$ cat src/rtl/cdb_arbiter.sv
// cdb_arbiter: common-data-bus arbiter for the Tomasulo core.
//
// Each functional unit (index 1..FU_NUM) raises a one-cycle fu_done pulse with
// its result. The result is parked in a per-index slot. Exactly one valid slot
// is granted per cycle. The grant is broadcast one cycle later on the
// registered CDB outputs. Index 0 is reserved and is never captured or granted.
//
// Build option:
//   CDB_RR_EN  defined   -> round-robin arbitration with a rotating pointer
//              undefined -> fixed priority, lowest valid index wins
//
// Ports:
//   clk, rst           core clock; synchronous active-high reset
//   fu_done[i]         finish pulse from FU i (bit 0 ignored)
//   fu_data[32i+:32]   result of FU i
//   fu_rd[5i+:5]       destination register of FU i
//   fu_wb[i]           1 = result writes the register file
//   fu_ready[i]        slot i accepts a finish pulse this cycle
//   CDB_result         registered one-hot grant
//   CDB_data/CDB_addr  broadcast data / destination register
//   register_write_en  register-file write strobe (0 for rd == x0)
//   register_to_write  register-file write address (same as CDB_addr)
//   overflow           sticky: a finish pulse was dropped
module cdb_arbiter #(
  parameter int FU_NUM = 8
) (
  input  logic                       clk,
  input  logic                       rst,
  input  logic [FU_NUM:0]            fu_done,
  input  logic [32*(FU_NUM+1)-1:0]   fu_data,
  input  logic [5*(FU_NUM+1)-1:0]    fu_rd,
  input  logic [FU_NUM:0]            fu_wb,
  output logic [FU_NUM:0]            fu_ready,
  output logic [FU_NUM:0]            CDB_result,
  output logic [31:0]                CDB_data,
  output logic [4:0]                 CDB_addr,
  output logic                       register_write_en,
  output logic [4:0]                 register_to_write,
  output logic                       overflow
);

  localparam int IDX_W = $clog2(FU_NUM + 1);

  logic [FU_NUM:1] valid_q, valid_d;
  logic [31:0]     data_q [1:FU_NUM];
  logic [31:0]     data_d [1:FU_NUM];
  logic [4:0]      rd_q   [1:FU_NUM];
  logic [4:0]      rd_d   [1:FU_NUM];
  logic [FU_NUM:1] wb_q, wb_d;

  logic            overflow_q, overflow_d;
  logic [FU_NUM:0] cdb_result_q, cdb_result_d;
  logic [31:0]     cdb_data_q, cdb_data_d;
  logic [4:0]      cdb_addr_q, cdb_addr_d;
  logic            reg_wen_q, reg_wen_d;

  logic             grant_found;
  logic [IDX_W-1:0] grant_idx;
  logic [FU_NUM:1]  grant_vec;
  logic [FU_NUM:1]  slot_ready;

  // Index 0 inputs exist only to keep the bus layout uniform.
  logic unused_idx0;
  assign unused_idx0 = ^{fu_done[0], fu_data[31:0], fu_rd[4:0], fu_wb[0]};

`ifdef CDB_RR_EN
  logic [IDX_W-1:0] ptr_q, ptr_d;

  // Search starts at the pointer and wraps from FU_NUM back to 1.
  always_comb begin
    int cand;
    cand        = 0;
    grant_found = 1'b0;
    grant_idx   = '0;
    for (int k = 0; k < FU_NUM; k++) begin
      cand = int'(ptr_q) + k;
      if (cand > FU_NUM) cand = cand - FU_NUM;
      if (!grant_found && valid_q[cand]) begin
        grant_found = 1'b1;
        grant_idx   = IDX_W'(cand);
      end
    end
  end

  always_comb begin
    ptr_d = ptr_q;
    if (grant_found) begin
      ptr_d = (grant_idx == IDX_W'(FU_NUM)) ? IDX_W'(1) : grant_idx + IDX_W'(1);
    end
  end
`else
  // Scan from the top down so the lowest valid index is the last one written.
  always_comb begin
    grant_found = 1'b0;
    grant_idx   = '0;
    for (int i = FU_NUM; i >= 1; i--) begin
      if (valid_q[i]) begin
        grant_found = 1'b1;
        grant_idx   = IDX_W'(i);
      end
    end
  end
`endif

  always_comb begin
    grant_vec = '0;
    for (int i = 1; i <= FU_NUM; i++) begin
      grant_vec[i] = grant_found && (grant_idx == IDX_W'(i));
    end
  end

  // A slot being granted this cycle frees up in time to take a new result.
  assign slot_ready = ~valid_q | grant_vec;
  assign fu_ready   = {slot_ready, 1'b0};

  always_comb begin
    valid_d    = valid_q & ~grant_vec;
    data_d     = data_q;
    rd_d       = rd_q;
    wb_d       = wb_q;
    overflow_d = overflow_q;
    for (int i = 1; i <= FU_NUM; i++) begin
      if (fu_done[i]) begin
        if (slot_ready[i]) begin
          valid_d[i] = 1'b1;
          data_d[i]  = fu_data[32*i +: 32];
          rd_d[i]    = fu_rd[5*i +: 5];
          wb_d[i]    = fu_wb[i];
        end else begin
          overflow_d = 1'b1;
        end
      end
    end
  end

  // Data/addr hold on idle cycles so snoopers see a stable bus.
  always_comb begin
    cdb_result_d = {grant_vec, 1'b0};
    cdb_data_d   = cdb_data_q;
    cdb_addr_d   = cdb_addr_q;
    reg_wen_d    = 1'b0;
    if (grant_found) begin
      cdb_data_d = data_q[grant_idx];
      cdb_addr_d = rd_q[grant_idx];
      reg_wen_d  = wb_q[grant_idx] && (rd_q[grant_idx] != 5'd0);
    end
  end

  always_ff @(posedge clk) begin
    if (rst) begin
      valid_q      <= '0;
      data_q       <= '{default: '0};
      rd_q         <= '{default: '0};
      wb_q         <= '0;
      overflow_q   <= 1'b0;
      cdb_result_q <= '0;
      cdb_data_q   <= '0;
      cdb_addr_q   <= '0;
      reg_wen_q    <= 1'b0;
`ifdef CDB_RR_EN
      ptr_q        <= IDX_W'(1);
`endif
    end else begin
      valid_q      <= valid_d;
      data_q       <= data_d;
      rd_q         <= rd_d;
      wb_q         <= wb_d;
      overflow_q   <= overflow_d;
      cdb_result_q <= cdb_result_d;
      cdb_data_q   <= cdb_data_d;
      cdb_addr_q   <= cdb_addr_d;
      reg_wen_q    <= reg_wen_d;
`ifdef CDB_RR_EN
      ptr_q        <= ptr_d;
`endif
    end
  end

  assign CDB_result        = cdb_result_q;
  assign CDB_data          = cdb_data_q;
  assign CDB_addr          = cdb_addr_q;
  assign register_write_en = reg_wen_q;
  assign register_to_write = cdb_addr_q;
  assign overflow          = overflow_q;

endmodule

$ cat config.mk
export PLATFORM = ihp-sg13g2
export DESIGN_NAME = cdb_arbiter
export DESIGN_NICKNAME = d
export VERILOG_FILES = /design/src/rtl/cdb_arbiter.sv
export SDC_FILE = /design/constraint.sdc
export NUM_CORES = 1
export LEC_CHECK = 0
export BUFFER_PORTS_ARGS = -buffer_cell sg13g2_buf_2
export CAP_MARGIN = 20
export CORE_ASPECT_RATIO = 2
export CORE_UTILIZATION = 30
export CTS_CLUSTER_SIZE = 6
export DETAILED_ROUTE_END_ITERATION = 10
export GPL_ROUTABILITY_DRIVEN = 1
export SLEW_MARGIN = 20
export SYNTH_ARGS = -nofsm -noshare
export SYNTH_HDL_FRONTEND = slang
export SYNTH_SLANG_ARGS = --single-unit
export TNS_END_PERCENT = 1
$ cat constraint.sdc
create_clock -name clk -period 2 [get_ports clk]
set_clock_uncertainty 0.2 [all_clocks]
set_input_delay 0.2 -clock clk [delete_from_list [all_inputs] [get_ports clk]]
set_output_delay 0.2 -clock clk [all_outputs]
set_load 0.03 [all_outputs]
Word level (Yosys, flattened, before mapping)
Index checks and enable logic that the tools add are counted.
- bits in writable memories: 0
- bits in latches: 0
- bits in read-only memories: 0
- bits of input ports: 353
- memories kept: 0
- flip-flop bits (word level): 360
- divide/modulo/power cells: 0
- add/sub/neg operators: 0
- $lt $le $gt $ge: 2
- bitwise logic cells: 6
- multipliers: 0
- shift-type cells: 0
- reductions and logical operators: 19
- equal/unequal tests: 8
- muxes and demuxes: 56
- operators with widths (kind ; count):
    $bmux 32 s4 ; 1
    $mux 32 ; 2
    $mux 1 ; 41
    $mux 4 ; 8
    $bmux 5 s4 ; 1
    $eq 4x3->1 const B ; 4
    $not 8->8 ; 2
    $reduce_and 2->1 ; 8
    $mux 5 ; 2
    $logic_and 1x1->1 ; 9
    $and 8x8->8 ; 1
    $eq 4x2->1 const B ; 2
    $or 8x8->8 ; 1
    $ge 5x5->1 const B ; 1
    $lt 4x5->1 const B ; 1
    $not 4->5 ; 1
    $reduce_bool 5->1 ; 1
    $bmux 1 s4 ; 1
    $eq 4x1->1 const B ; 1
    $eq 4x4->1 const B ; 1
    $reduce_or 2->1 ; 1
    $not 1->1 ; 1

Logic depth before layout (Yosys ltp)
Gate-level depths: netlist of the first run.
- word-level depth: 27
- mapped depth: 13
- mapped depth without buffers: 7

Worst setup path before layout of the first run
Ideal clock, no wire load.
- path type: reg-to-reg
- start: register valid_q[3] (netlist bit)
- end: register overflow_q, in the netlist overflow
- cell stages (with the launch flop): 10
- period minus slack after synthesis: 1.686 ns
- arrival time: 1.362 ns
- setup time: 0.124 ns
- path slack: 0.314 ns
- data required time: 1.676 ns
- path through: dfrbpq_1 buf_8 or3_1 buf_4 o21ai_1 inv_1 a221oi_1 nand3_1 nor4_1 nor2_1
- RTL lines (item ; line ; RTL):
    from (decl) ; 44 ; logic [FU_NUM:1] valid_q, valid_d;
    from (signal assigned) ; 164 ; valid_q <= valid_d;
    $mux 4 (3 in a row) ; 97 ; if (valid_q[i]) begin
    $eq 4x4->1 ; 108 ; grant_vec[i] = grant_found && (grant_idx == IDX_W'(i));
    $logic_and 1x1->1 * ; 108 ;
    $or 8x8->8 * ; 113 ; assign slot_ready = ~valid_q | grant_vec;
    named net fu_ready[8] ; 33 ; output logic [FU_NUM:0] fu_ready,
    $mux 1 * ; 124 ; if (slot_ready[i]) begin
    $mux 1 * ; 123 ; if (fu_done[i]) begin
    to (signal assigned) ; 168 ; overflow_q <= overflow_d;
    to (decl) ; 51 ; logic overflow_q, overflow_d;
The timed path passes the listed nets; every way through them passes the cells marked *.
A chain may end at the register's enable or synchronous reset.

Final worst setup path of the first run
- start: register valid_q[4] (netlist bit)
- end: register data_q[26] (netlist bit)
- cells in the longest elaborated chain, start to end: 8
- RTL lines (item ; line ; RTL):
    $mux 4 (4 in a row) ; 97 ;
    $eq 4x4->1 ; 108 ;
    $logic_and 1x1->1 * ; 108 ;
    $or 8x8->8 * ; 113 ;
    $reduce_and 2->1 (no source line) * ; -- ;
    to (signal assigned) ; 165 ; data_q <= data_d;
    to (decl) ; 45 ; logic [31:0] data_q [1:FU_NUM];
Every way passes the cells marked *; elsewhere a longest branch is shown, timed or not.

==> results.md, run 1 <==
* Outcome: finished, violations left
* Failing checks: max-fanout violations
* Fill count at roughly 6300
* CP endpoint kind: flop
* Syn Inst Count at about 1900
* Core Box Area at around 0.10 mm²
* Final WL at about 96000 µm
* Grt ovf at 0
* Final setup violation count at 0
* Number of global-route vias before repair at ~18000
* Gr usage total at approximately a tenth
* Part of the Yosys area used for sequential elements at between 50% and 60%
* Skew-Pair Late Insertion Delay at 330 ps
* Worst-path cell chain: or4_1, o21ai_1, inv_1, nor2_2, buf_8, buf_1, nand2_1, a21oi_1
* GR Layer Usage Metal4 at less than 1%
* Final hold viol count at 0
* Synth top cells by count: nand2_1, a21oi_1, dfrbpq_1, buf_1, a221oi_1
* Clock sinks at roughly 360
* Final ANT Viol Nets at 0
* Crit Path Category: flop to flop
* Place WS at roughly 26 ps
* Max_slew headroom at ~87%
* GRT Metal2 Usage at about a quarter
* Hold crit path type: flop to flop
* R2r setup slk at 100 ps
* Initial antenna violation count at 0
* Period Utilization, post-route at 95.0%
* Fmax at 526 MHz
* CTS buffer count at 77
* H-tree levels at 4
* Hold Startpoint: data_q[102]
* Clk pwr share at 39.7%
* Post-Syn Area at 0.0318 mm²
* Antenna cells at 0
* RSZ-0062 raised after global routing: yes
* Max-fanout violation count at 1
* Non-Filler Instances at about 3200
* Initial Util at between 30% and 40%
* Vias per std cell at ~5.4
* Seq cells post-synth at between 300 and 400
* Input/output buffers at about 370
* Peak VDD IR at 27.5 mV
* Post-synth top flop: dfrbpq_1
* Top cells by area, synth: dfrbpq_1, nand2_1, a21oi_1, a221oi_1, mux2_1
* Placed Cells at about 2800
* Hold path endpoint: data_q[102]
* Number of DRC markers in iteration 0 at 1129
* Clk root buf: buf_16
* Cell accounting for the most synthesized area: dfrbpq_1
* Worst-case clock buffer depth at 3
* Max-Cap Viols at 0
* Tap Count at 0
* Die area at 0.131 mm²
* Switching Share at 18.9%
* Global routing's busiest layer: Metal2
* Drt wl/cell at 30.3 µm
* Register-to-Register Path Depth at 8
* Register area at ~0.018 mm²
* Setup ws final at approximately 100 ps
* Critical-path top delay cell: or4_1
* Logic pwr share at a little under an eighth
* First-pass GRT wire length at ~140000 µm
* Metal3 usage in global routing at around 14%
* Crit path DAT at roughly 1900 ps
* Synth warn at 1
* GP Congestion at 0.513
* Post-DP HPWL at between 70000 and 80000 µm
* Synth Area per Inst at between 15 and 20 µm²
* Die X at between 200 and 300 µm
* CP Data Required Time at roughly 2000 ps
* Row count at between 100 and 150
* CTS tree: done
* Hold path cells at 2
* Terminus of the critical flop-to-flop path: data_q[26]
* Final Slew Violations at 0
* Min Tclk post-route at around 1900 ps
* Top-count cell post-synth: nand2_1
* Die height at 495 µm
* Startpoint Class: flop
* Initial DRT Pass Iterations at 5
* IO Count at about 420
* Pin count of the biggest net entering global routing at 17
* Drt drc at 0
* Switching power at 4020 µW
* Worst-margin pin slew at approximately 340 ps
* Via count at 17300
* Area delta synth->final at 49.5%
* Top-area cell type share of the netlist area at between 50% and 60%
* Reg2reg start: valid_q[4]
* Sequential power share at between 40 and 50%
* Worst-path clk slew at 20 ps
* Area occupied by multi-input gates at 0.0123 mm²
* Nets@finish at 3520
* Internal power at 17300 µW
* Yosys cell types at 28
* Layout cell share with drive strength beyond 1 at roughly 17%
* Crit-path max FO at 8
* Power per cell area at 448 mW/mm²
* Lkg Pwr at between 3 and 4 µW
* Crit path largest cell delay at around 350 ps
[repair_timing]
action | CTS | global route
endpoints found under the setup margin | 0 | 99
hold endpoints to repair | 313 | 1
setup buffers | 0 | 4
gates resized for setup | 0 | 6
hold buffers | 318 | 1
[per-stage QoR]
stage                     hold WS (ps)  total power (µW)  setup TNS (ps)  instance area (µm²)  utilization, %
after floorplan                   77.3             11600               0                34400               -
after global placement            85.9             12500               0                38600            36.8
after detailed placement          89.9             12500               0                38600            36.8
after CTS                         4.61             21400               0                47400            45.2
after global routing               109             21900           -71.7                47500            45.3
final                             93.6             21300               0                47500            45.3
[state kept, by name (all words and copies together) (netlist names)]
signal / flops
rd_q: 40
valid_q: 8
data_q: 256
wb_q: 8
CDB_data: 32
register_write_en: 1
overflow: 1
CDB_result: 8
CDB_addr: 5
[cell type report]
cell class	count	area share (%)
Tie cell	362	5.53
Inverter	18	0.206
Multi-Input combinational cell	1369	25.9
Clock inverter	1	0.0115
Sequential cell	359	37.0
Clock buffer	81	7.73
Timing Repair Buffer	980	23.7
[worst max path at each step]
stage / startpoint / to / slack (ps)
after global routing: valid_q[3] / fu_ready[6] / -30
after floorplan: valid_q[3] / overflow / 310
after global placement: valid_q[3] / CDB_data[18] / 50
after CTS: valid_q[3] / fu_ready[3] / 40
final: valid_q[4] / data_q[26] / 100
after detailed placement: valid_q[3] / CDB_data[13] / 30
[cell families (layout without fill, tap and decap cells)]
logic type      Yosys count  count (layout)  share of synthesized area [%]
flops                   359             359                           55.3
compound gates          545             545                           17.5
mux                      46              46                           2.63
other cells               2             362                         0.0457
simple gates            778             778                           18.5
buf+inv                 195            1080                           6.01
[critical path: cells and delay by family, from the launching register on]
kind | cells | cell delay [ps]
flops | 1 | 200
simple gates | 3 | 580
buf+inv | 3 | 440
compound gates | 2 | 340
[cells in the final DEF, fill, tap and decap left out]
| cell | Yosys | final |
|---|---|---|
| dfrbpq_1 | 359 | 357 |
| nand2_1 | 617 | 617 |
| buf_16 | 0 | 81 |
| tiehi | 1 | 360 |
| a21o_1 | 36 | 36 |
| buf_1 | 97 | 202 |
| a21oi_2 | 1 | 1 |
| or3_1 | 2 | 2 |
| buf_2 | 43 | 420 |
| a22oi_1 | 39 | 39 |
| buf_8 | 20 | 21 |
| nor4_1 | 6 | 5 |
| dlygate4sd3_1 | 0 | 319 |
| inv_1 | 18 | 19 |
| and2_1 | 5 | 5 |
| a21oi_1 | 385 | 385 |
| nor4_2 | 0 | 1 |
| nor2_1 | 54 | 53 |
| a221oi_1 | 76 | 76 |
| nor2b_1 | 2 | 2 |
| nand3_1 | 5 | 5 |
| nand2b_1 | 41 | 41 |
| o21ai_1 | 8 | 8 |
| mux2_1 | 46 | 46 |
| tielo | 1 | 2 |
| nand2b_2 | 1 | 1 |
| nor3_1 | 4 | 4 |
| dfrbpq_2 | 0 | 2 |
| nor2_2 | 3 | 4 |
| or4_1 | 1 | 1 |
| or2_1 | 37 | 37 |
| buf_4 | 17 | 18 |
[power by group through the flow]
stage	clock (µW)	sequential, µW	combinational (µW)
2_1_floorplan	0	10500	1100
3_3_place_gp	0	10500	1990
3_5_place_dp	0	10500	2010
4_1_cts	8520	10400	2410
5_1_grt	8810	10500	2670
6_report	8450	10400	2410
[layer usage]
metal   up-vias  routed length, µm
Metal1     8954                  -
Metal2     7837              51400
Metal3      474              40100
Metal4        2               4380
Metal5        -                 16
Note: power is estimated with default switching activity, not from simulation.
==> run 2, diff against run 1 <==
--- a/config.mk
+++ b/config.mk
@@ -12,6 +12,8 @@
 export CTS_CLUSTER_SIZE = 6
 export DETAILED_ROUTE_END_ITERATION = 10
 export GPL_ROUTABILITY_DRIVEN = 1
+export PLACE_DENSITY = 0.48
+export RECOVER_POWER = 50
 export SLEW_MARGIN = 20
 export SYNTH_ARGS = -nofsm -noshare
 export SYNTH_HDL_FRONTEND = slang
==> results.md, run 2 (synthesis gave the netlist of run 1 again) <==
* Core Box Area at 0.105 mm² (unchanged)
* Post-layout utilization of the core at 45.2% (-0.11 points)
* Crit-path max FO at 8 (unchanged)
* Number of DRC markers in iteration 0 at 730 (-35%)
* Antenna cells at 0 (unchanged)
* GRT Metal2 Usage at 23.3% (-0.81 points)
* Power per cell area at 449 mW/mm² (+0.11%)
* Final ANT Viol Nets at 0 (unchanged)
* Area delta synth->final at 49.1%
* Setup ws final at 89.8 ps (-10.2 ps)
* First-pass GRT wire length at 137000 µm (-0.87%)
* CP endpoint kind: flop
* Skew-Pair Late Insertion Delay at 320 ps (about the same)
* Crit Path Category: flop to flop
* GP Congestion at 0.533 (+3.9%)
* Clock sinks at 359 (unchanged)
* Clk root buf: buf_16
* Final setup violation count at 0 (unchanged)
* RSZ-0062 raised after global routing: yes
* Input/output buffers at 372 (unchanged)
* CTS tree: done
* Final hold viol count at 0 (unchanged)
* CTS buffer count at 77 (unchanged)
* Worst-margin pin slew at 381 ps (+43.6 ps)
* Via count at 16600 (-3.7%)
* Most frequent cells in the layout: nand2_1, a21oi_1, tiehi
* Initial antenna violation count at 0 (unchanged)
* Worst-case clock buffer depth at 3 (unchanged)
* Tap Count at 0 (unchanged)
* Number of global-route vias before repair at 18300 (+1.7%)
* Routed length on Metal4 at 1100 µm (-75%)
* Final WL at 93100 µm (-3.0%)
* Vias per std cell at 5.25 (-3.7%)
* Drt wl/cell at 29.4 µm (-3.0%)
* Max-fanout violation count at 1 (unchanged)
* Initial Util at 30.3% (unchanged)
* Commonest non-fill, non-tap cell in the layout: nand2_1
* Gr usage total at 9.25% (-0.23 points)
* Routed wl Metal3 at 40300 µm (+0.71%)
* Die X at 265 µm (unchanged)
* GR Layer Usage Metal4 at 0% (-0.52 points)
* Die area at 0.131 mm² (unchanged)
* Layout cell share with drive strength beyond 1 at 15.3% (-2.0 points)
* Min Tclk post-route at 1910 ps (+10.2 ps)
* Post-DP HPWL at 76400 µm (+2.1%)
* CP Data Required Time at 2000 ps (about the same)
* Row count at 121 (unchanged)
* Final Slew Violations at 0 (unchanged)
* Largest register by flop count: data_q
* Grt ovf at 0 (unchanged)
* Non-Filler Instances at 3170 (unchanged)
* Max-Cap Viols at 0 (unchanged)
* Nets@finish at 3520 (unchanged)
* Initial DRT Pass Iterations at 4 (-1)
* Lkg Pwr at 3.92 µW (-0.19%)
* Drt drc at 0 (unchanged)
* Hold slack at 94.5 ps (+0.868 ps)
* Worst-path clk slew at 20 ps (about the same)
* Overall power at 21300 µW (-0.14%)
* Crit path DAT at 1910 ps (+20 ps)
* R2r setup slk at 90 ps (about the same)
* Startpoint Class: flop
* Die height at 495 µm (unchanged)
* Max reg flops at 256 (unchanged)
* Pin count of the biggest net entering global routing at 17 (unchanged)
* Wire length on Metal2 at 51600 µm (+0.34%)
* Place WS at -4.50 ps (-30.4 ps)
* Placed Cells at 2768 (+0.11%)
* Max_slew headroom at 84.8% (-1.7 points)
* Global routing's busiest layer: Metal2
* IO Count at 415 (unchanged)
* Outcome: finished, violations left
* Hold crit path type: flop to flop
* H-tree levels at 4 (unchanged)
* Failing checks: max-fanout violations
* Peak VDD IR at 16.4 mV (-41%)
* Metal3 usage in global routing at 14.5% (+0.26 points)
* Fmax at 523 MHz (-0.53%)
* Period Utilization, post-route at 95.5% (+0.51 points)
run 2: cell types whose count changed in the layout (fill, tap and decap cells not counted), moves of 2 or more:
| cell | delta |
|---|---|
| buf_1 | +70 |
| buf_2 | -65 |
| buf_4 | -4 |
| dlygate4sd3_1 | -4 |
| buf_8 | +3 |
| nor3_1 | -2 |
| nor3_2 | +2 |
run 2: worst paths after layout:
| check | endpoint | depth (start not counted) | startpoint |
|---|---|---|---|
| worst min-delay path | data_q[128] | 2 | data_q[128] |
| worst max register to register | CDB_data[30] | 11 | valid_q[6] |
| worst min register to register | data_q[128] | 2 | data_q[128] |
| worst max-delay path | CDB_data[30] | 11 | valid_q[6] |
run 2: per-layer routing:
layer   vias to the layer above  part of all wire [%]
Metal2                     7486                    55
Metal5                        -                     0
Metal1                     8969                     -
Metal4                        0                   1.2
Metal3                      181                    43
run 2: through the flow:
stage	cell area, µm²	setup TNS, ps
floorplan	34400	0
global placement	38600	0
detailed placement	38600	-4.50
CTS	47500	0
global route	47400	-321
finish	47400	0
run 2: timing repair:
| item | in CTS | in global routing |
|---|---|---|
| resized for setup | 1 | 15 |
| setup endpoints to repair | 3 | 134 |
| pin swaps | 1 | 4 |
| hold endpoints to repair | 312 | 0 |
| cloned | 0 | 0 |
| hold buffers | 315 | 0 |
| setup buffers | 3 | 2 |
run 2: report_power, final:
group,total [µW],switching [µW],internal [µW]
Combinational,2380,1270,1110
Sequential,10400,159,10300
Clock,8450,2580,5870
run 2: final cells by class:
class	count	area [µm²]
sequential	359	17600
multi-input combinational	1369	12300
tie	362	2630
clock buffer	81	3670
clock inverter	1	5.44
inverter	18	98.0
fill	6322	57500
timing repair buffer	980	11100
run 2: worst max-delay path, cell delays in order (launching register included):
cell and delay (ps):
dfrbpq_1 190, nand2b_1 90, a221oi_1 190, buf_2 130, buf_1 90, buf_8 100
buf_4 120, mux2_1 160, a22oi_1 140, or2_1 140, a221oi_1 90, a21o_1 140
==> run 3, diff against run 2 <==
==> constraint.sdc (replaced) <==
create_clock -name clk -period 1.8 [get_ports clk]
set_clock_uncertainty 0.2 [all_clocks]
set_input_delay 0.18 -clock clk [delete_from_list [all_inputs] [get_ports clk]]
set_output_delay 0.18 -clock clk [all_outputs]
set_load 0.03 [all_outputs]
==> results.md, run 3 (synthesis gave the netlist of run 1 again) <==
* Max-Cap Viols at 0 (unchanged)
* Grt ovf at 0 (unchanged)
* CTS tree: done
* Die X at 265 µm (unchanged)
* Outcome: finished, violations left
* Final hold viol count at 0 (unchanged)
* Tap Count at 0 (unchanged)
* Pin count of the biggest net entering global routing at 17 (unchanged)
* Setup ws final at -24.9 ps (-115 ps)
* Failing checks: max-fanout violations, negative setup slack
* CP bufs+invs at 5 (+1)
* Fill count at 6261 (-0.96%)
* CP top delay family: compound AO/OA/AOI/OAI gates
* Crit-path max FO at 8 (unchanged)
* Gr usage total at 9.34% (+0.086 points)
* Final Slew Violations at 0 (unchanged)
* H-tree levels at 4 (unchanged)
* Initial antenna violation count at 0 (unchanged)
* Clock sinks at 359 (unchanged)
* CP endpoint kind: flop
* Vias per std cell at 5.21 (-0.70%)
* Clk root buf: buf_16
* Post-DP HPWL at 77500 µm (+1.5%)
* Input/output buffers at 372 (unchanged)
* Initial Util at 30.3% (unchanged)
* Die height at 495 µm (unchanged)
* IO Count at 415 (unchanged)
* CTS buffer count at 77 (unchanged)
* Drt wl/cell at 29.2 µm (-0.58%)
* Lkg Pwr at 3.86 µW (-1.6%)
* Commonest non-fill, non-tap cell in the layout: nand2_1
* Hold crit path type: input pin to flop
* Max-fanout violation count at 1 (unchanged)
* Worst-case clock buffer depth at 3 (unchanged)
* Startpoint Class: flop
* Max reg flops at 256 (unchanged)
* Skew-Pair Late Insertion Delay at 320 ps (about the same)
* Post-layout utilization of the core at 46.8% (+1.6 points)
* Area delta synth->final at 54.4%
* Most frequent cells in the layout: nand2_1, a21oi_1, buf_2
* Crit path DAT at 1830 ps (-80 ps)
* CP Data Required Time at 1810 ps (-190 ps)
* GP Congestion at 0.533 (about the same)
* Die area at 0.131 mm² (unchanged)
* Power per cell area at 488 mW/mm² (+8.7%)
* Initial DRT Pass Iterations at 5 (+1)
* Critical-path top delay cell: a221oi_1
* Worst-margin pin slew at 387 ps (+6.16 ps)
* Fmax at 548 MHz (+4.7%)
* Crit path largest cell delay at 330 ps (+140 ps)
* Number of DRC markers in iteration 0 at 730 (unchanged)
* Row count at 121 (unchanged)
* Final ANT Viol Nets at 0 (unchanged)
* RSZ-0062 raised after global routing: yes
* Worst-path cell chain: nand2b_1, a221oi_1, buf_2, buf_8, and2_1, buf_8, buf_8, a221oi_1, buf_2, a221oi_1, a21o_1
* Final setup violation count at 2 (+2)
* Peak VDD IR at 19.8 mV (+21%)
* Largest register by flop count: data_q
* Min Tclk post-route at 1820 ps (-85.3 ps)
* Number of global-route vias before repair at 18300 (+0.15%)
* Crit Path Category: flop to flop
* Period Utilization, post-route at 101% (+5.9 points)
* Worst-path clk slew at 20 ps (about the same)
* Via count at 16800 (+0.96%)
* Final WL at 94100 µm (+1.1%)
* Antenna cells at 0 (unchanged)
* Place WS at -183 ps (-179 ps)
* Nets@finish at 3573 (+1.5%)
* First-pass GRT wire length at 138000 µm (+0.83%)
* Max_slew headroom at 84.5% (-0.25 points)
* Layout cell share with drive strength beyond 1 at 18.0% (+2.7 points)
* Drt drc at 0 (unchanged)
* Core Box Area at 0.105 mm² (unchanged)
[run 3: cell count changes in the layout (fill, tap and decap cells not counted), moves of 3 or more]
cell	before	now
buf_4	14	30
dlygate4sd3_1	315	318
buf_2	355	366
buf_8	24	85
buf_16	81	84
buf_1	272	231
[run 3: per-stage QoR]
step / area (µm²) / total power [µW] / std cells / setup TNS [ps] / hold WS, ps
final: 49100 / 23900 / 3223 / -28.5 / 54.6
after global routing: 49100 / 24700 / 3223 / -3380 / 2.00
after CTS: 49000 / 24100 / 3219 / -98.0 / 2.38
after detailed placement: 40000 / 14200 / 2811 / -5960 / 91.5
after global placement: 40000 / 14200 / 2810 / -4870 / 87.2
after floorplan: 34400 / 12900 / 2285 / 0 / 77.3
[run 3: path summary, 6_finish.rpt]
check / to / from / slack, ps / cells past startpoint
setup / recovery: CDB_data[29] / valid_q[6] / -20 / 11
hold / removal: data_q[225] / fu_done[1] / 50 / 4
setup reg to reg: CDB_data[29] / valid_q[6] / -20 / 11
hold reg to reg: rd_q[26] / rd_q[26] / 90 / 2
[run 3: per-layer routing]
| layer | routed length [µm] | part of all wire, % | GRT usage, % |
|---|---|---|---|
| Metal2 | 52300 | 56 | 23.7 |
| Metal4 | 1310 | 1.4 | 0.0225 |
| Metal5 | 15 | 0.016 | 0 |
| Metal3 | 40400 | 43 | 14.4 |
[run 3: final cells by class]
type	instances	area (µm²)	area share, %
timing repair buffer	1033	12800	26.0
multi-input combinational	1369	12300	25.1
tie	362	2630	5.35
sequential	359	17600	35.8
inverter	18	98.0	0.200
clock inverter	1	5.44	0.0111
clock buffer	81	3670	7.49
[run 3: where the power goes]
group          internal [µW]  switching [µW]
clock network           6520            2850
registers              11400             184
logic                   1500            1450
total                  19400            4480
[run 3: worst reg2reg max path, stage by stage, from the launching register on]
cell,delay [ps]
dfrbpq_1,180
nand2b_1,80
a221oi_1,80
buf_2,100
buf_8,90
and2_1,90
buf_8,90
buf_8,80
a221oi_1,330
buf_2,170
a221oi_1,100
a21o_1,130
[run 3: what timing repair did]
action	CTS	global route
setup buffers	9	4
endpoints found under the setup margin	110	131
pin swaps	10	13
gates resized for setup	20	32
hold buffers	318	0
endpoints found under the hold margin	312	0
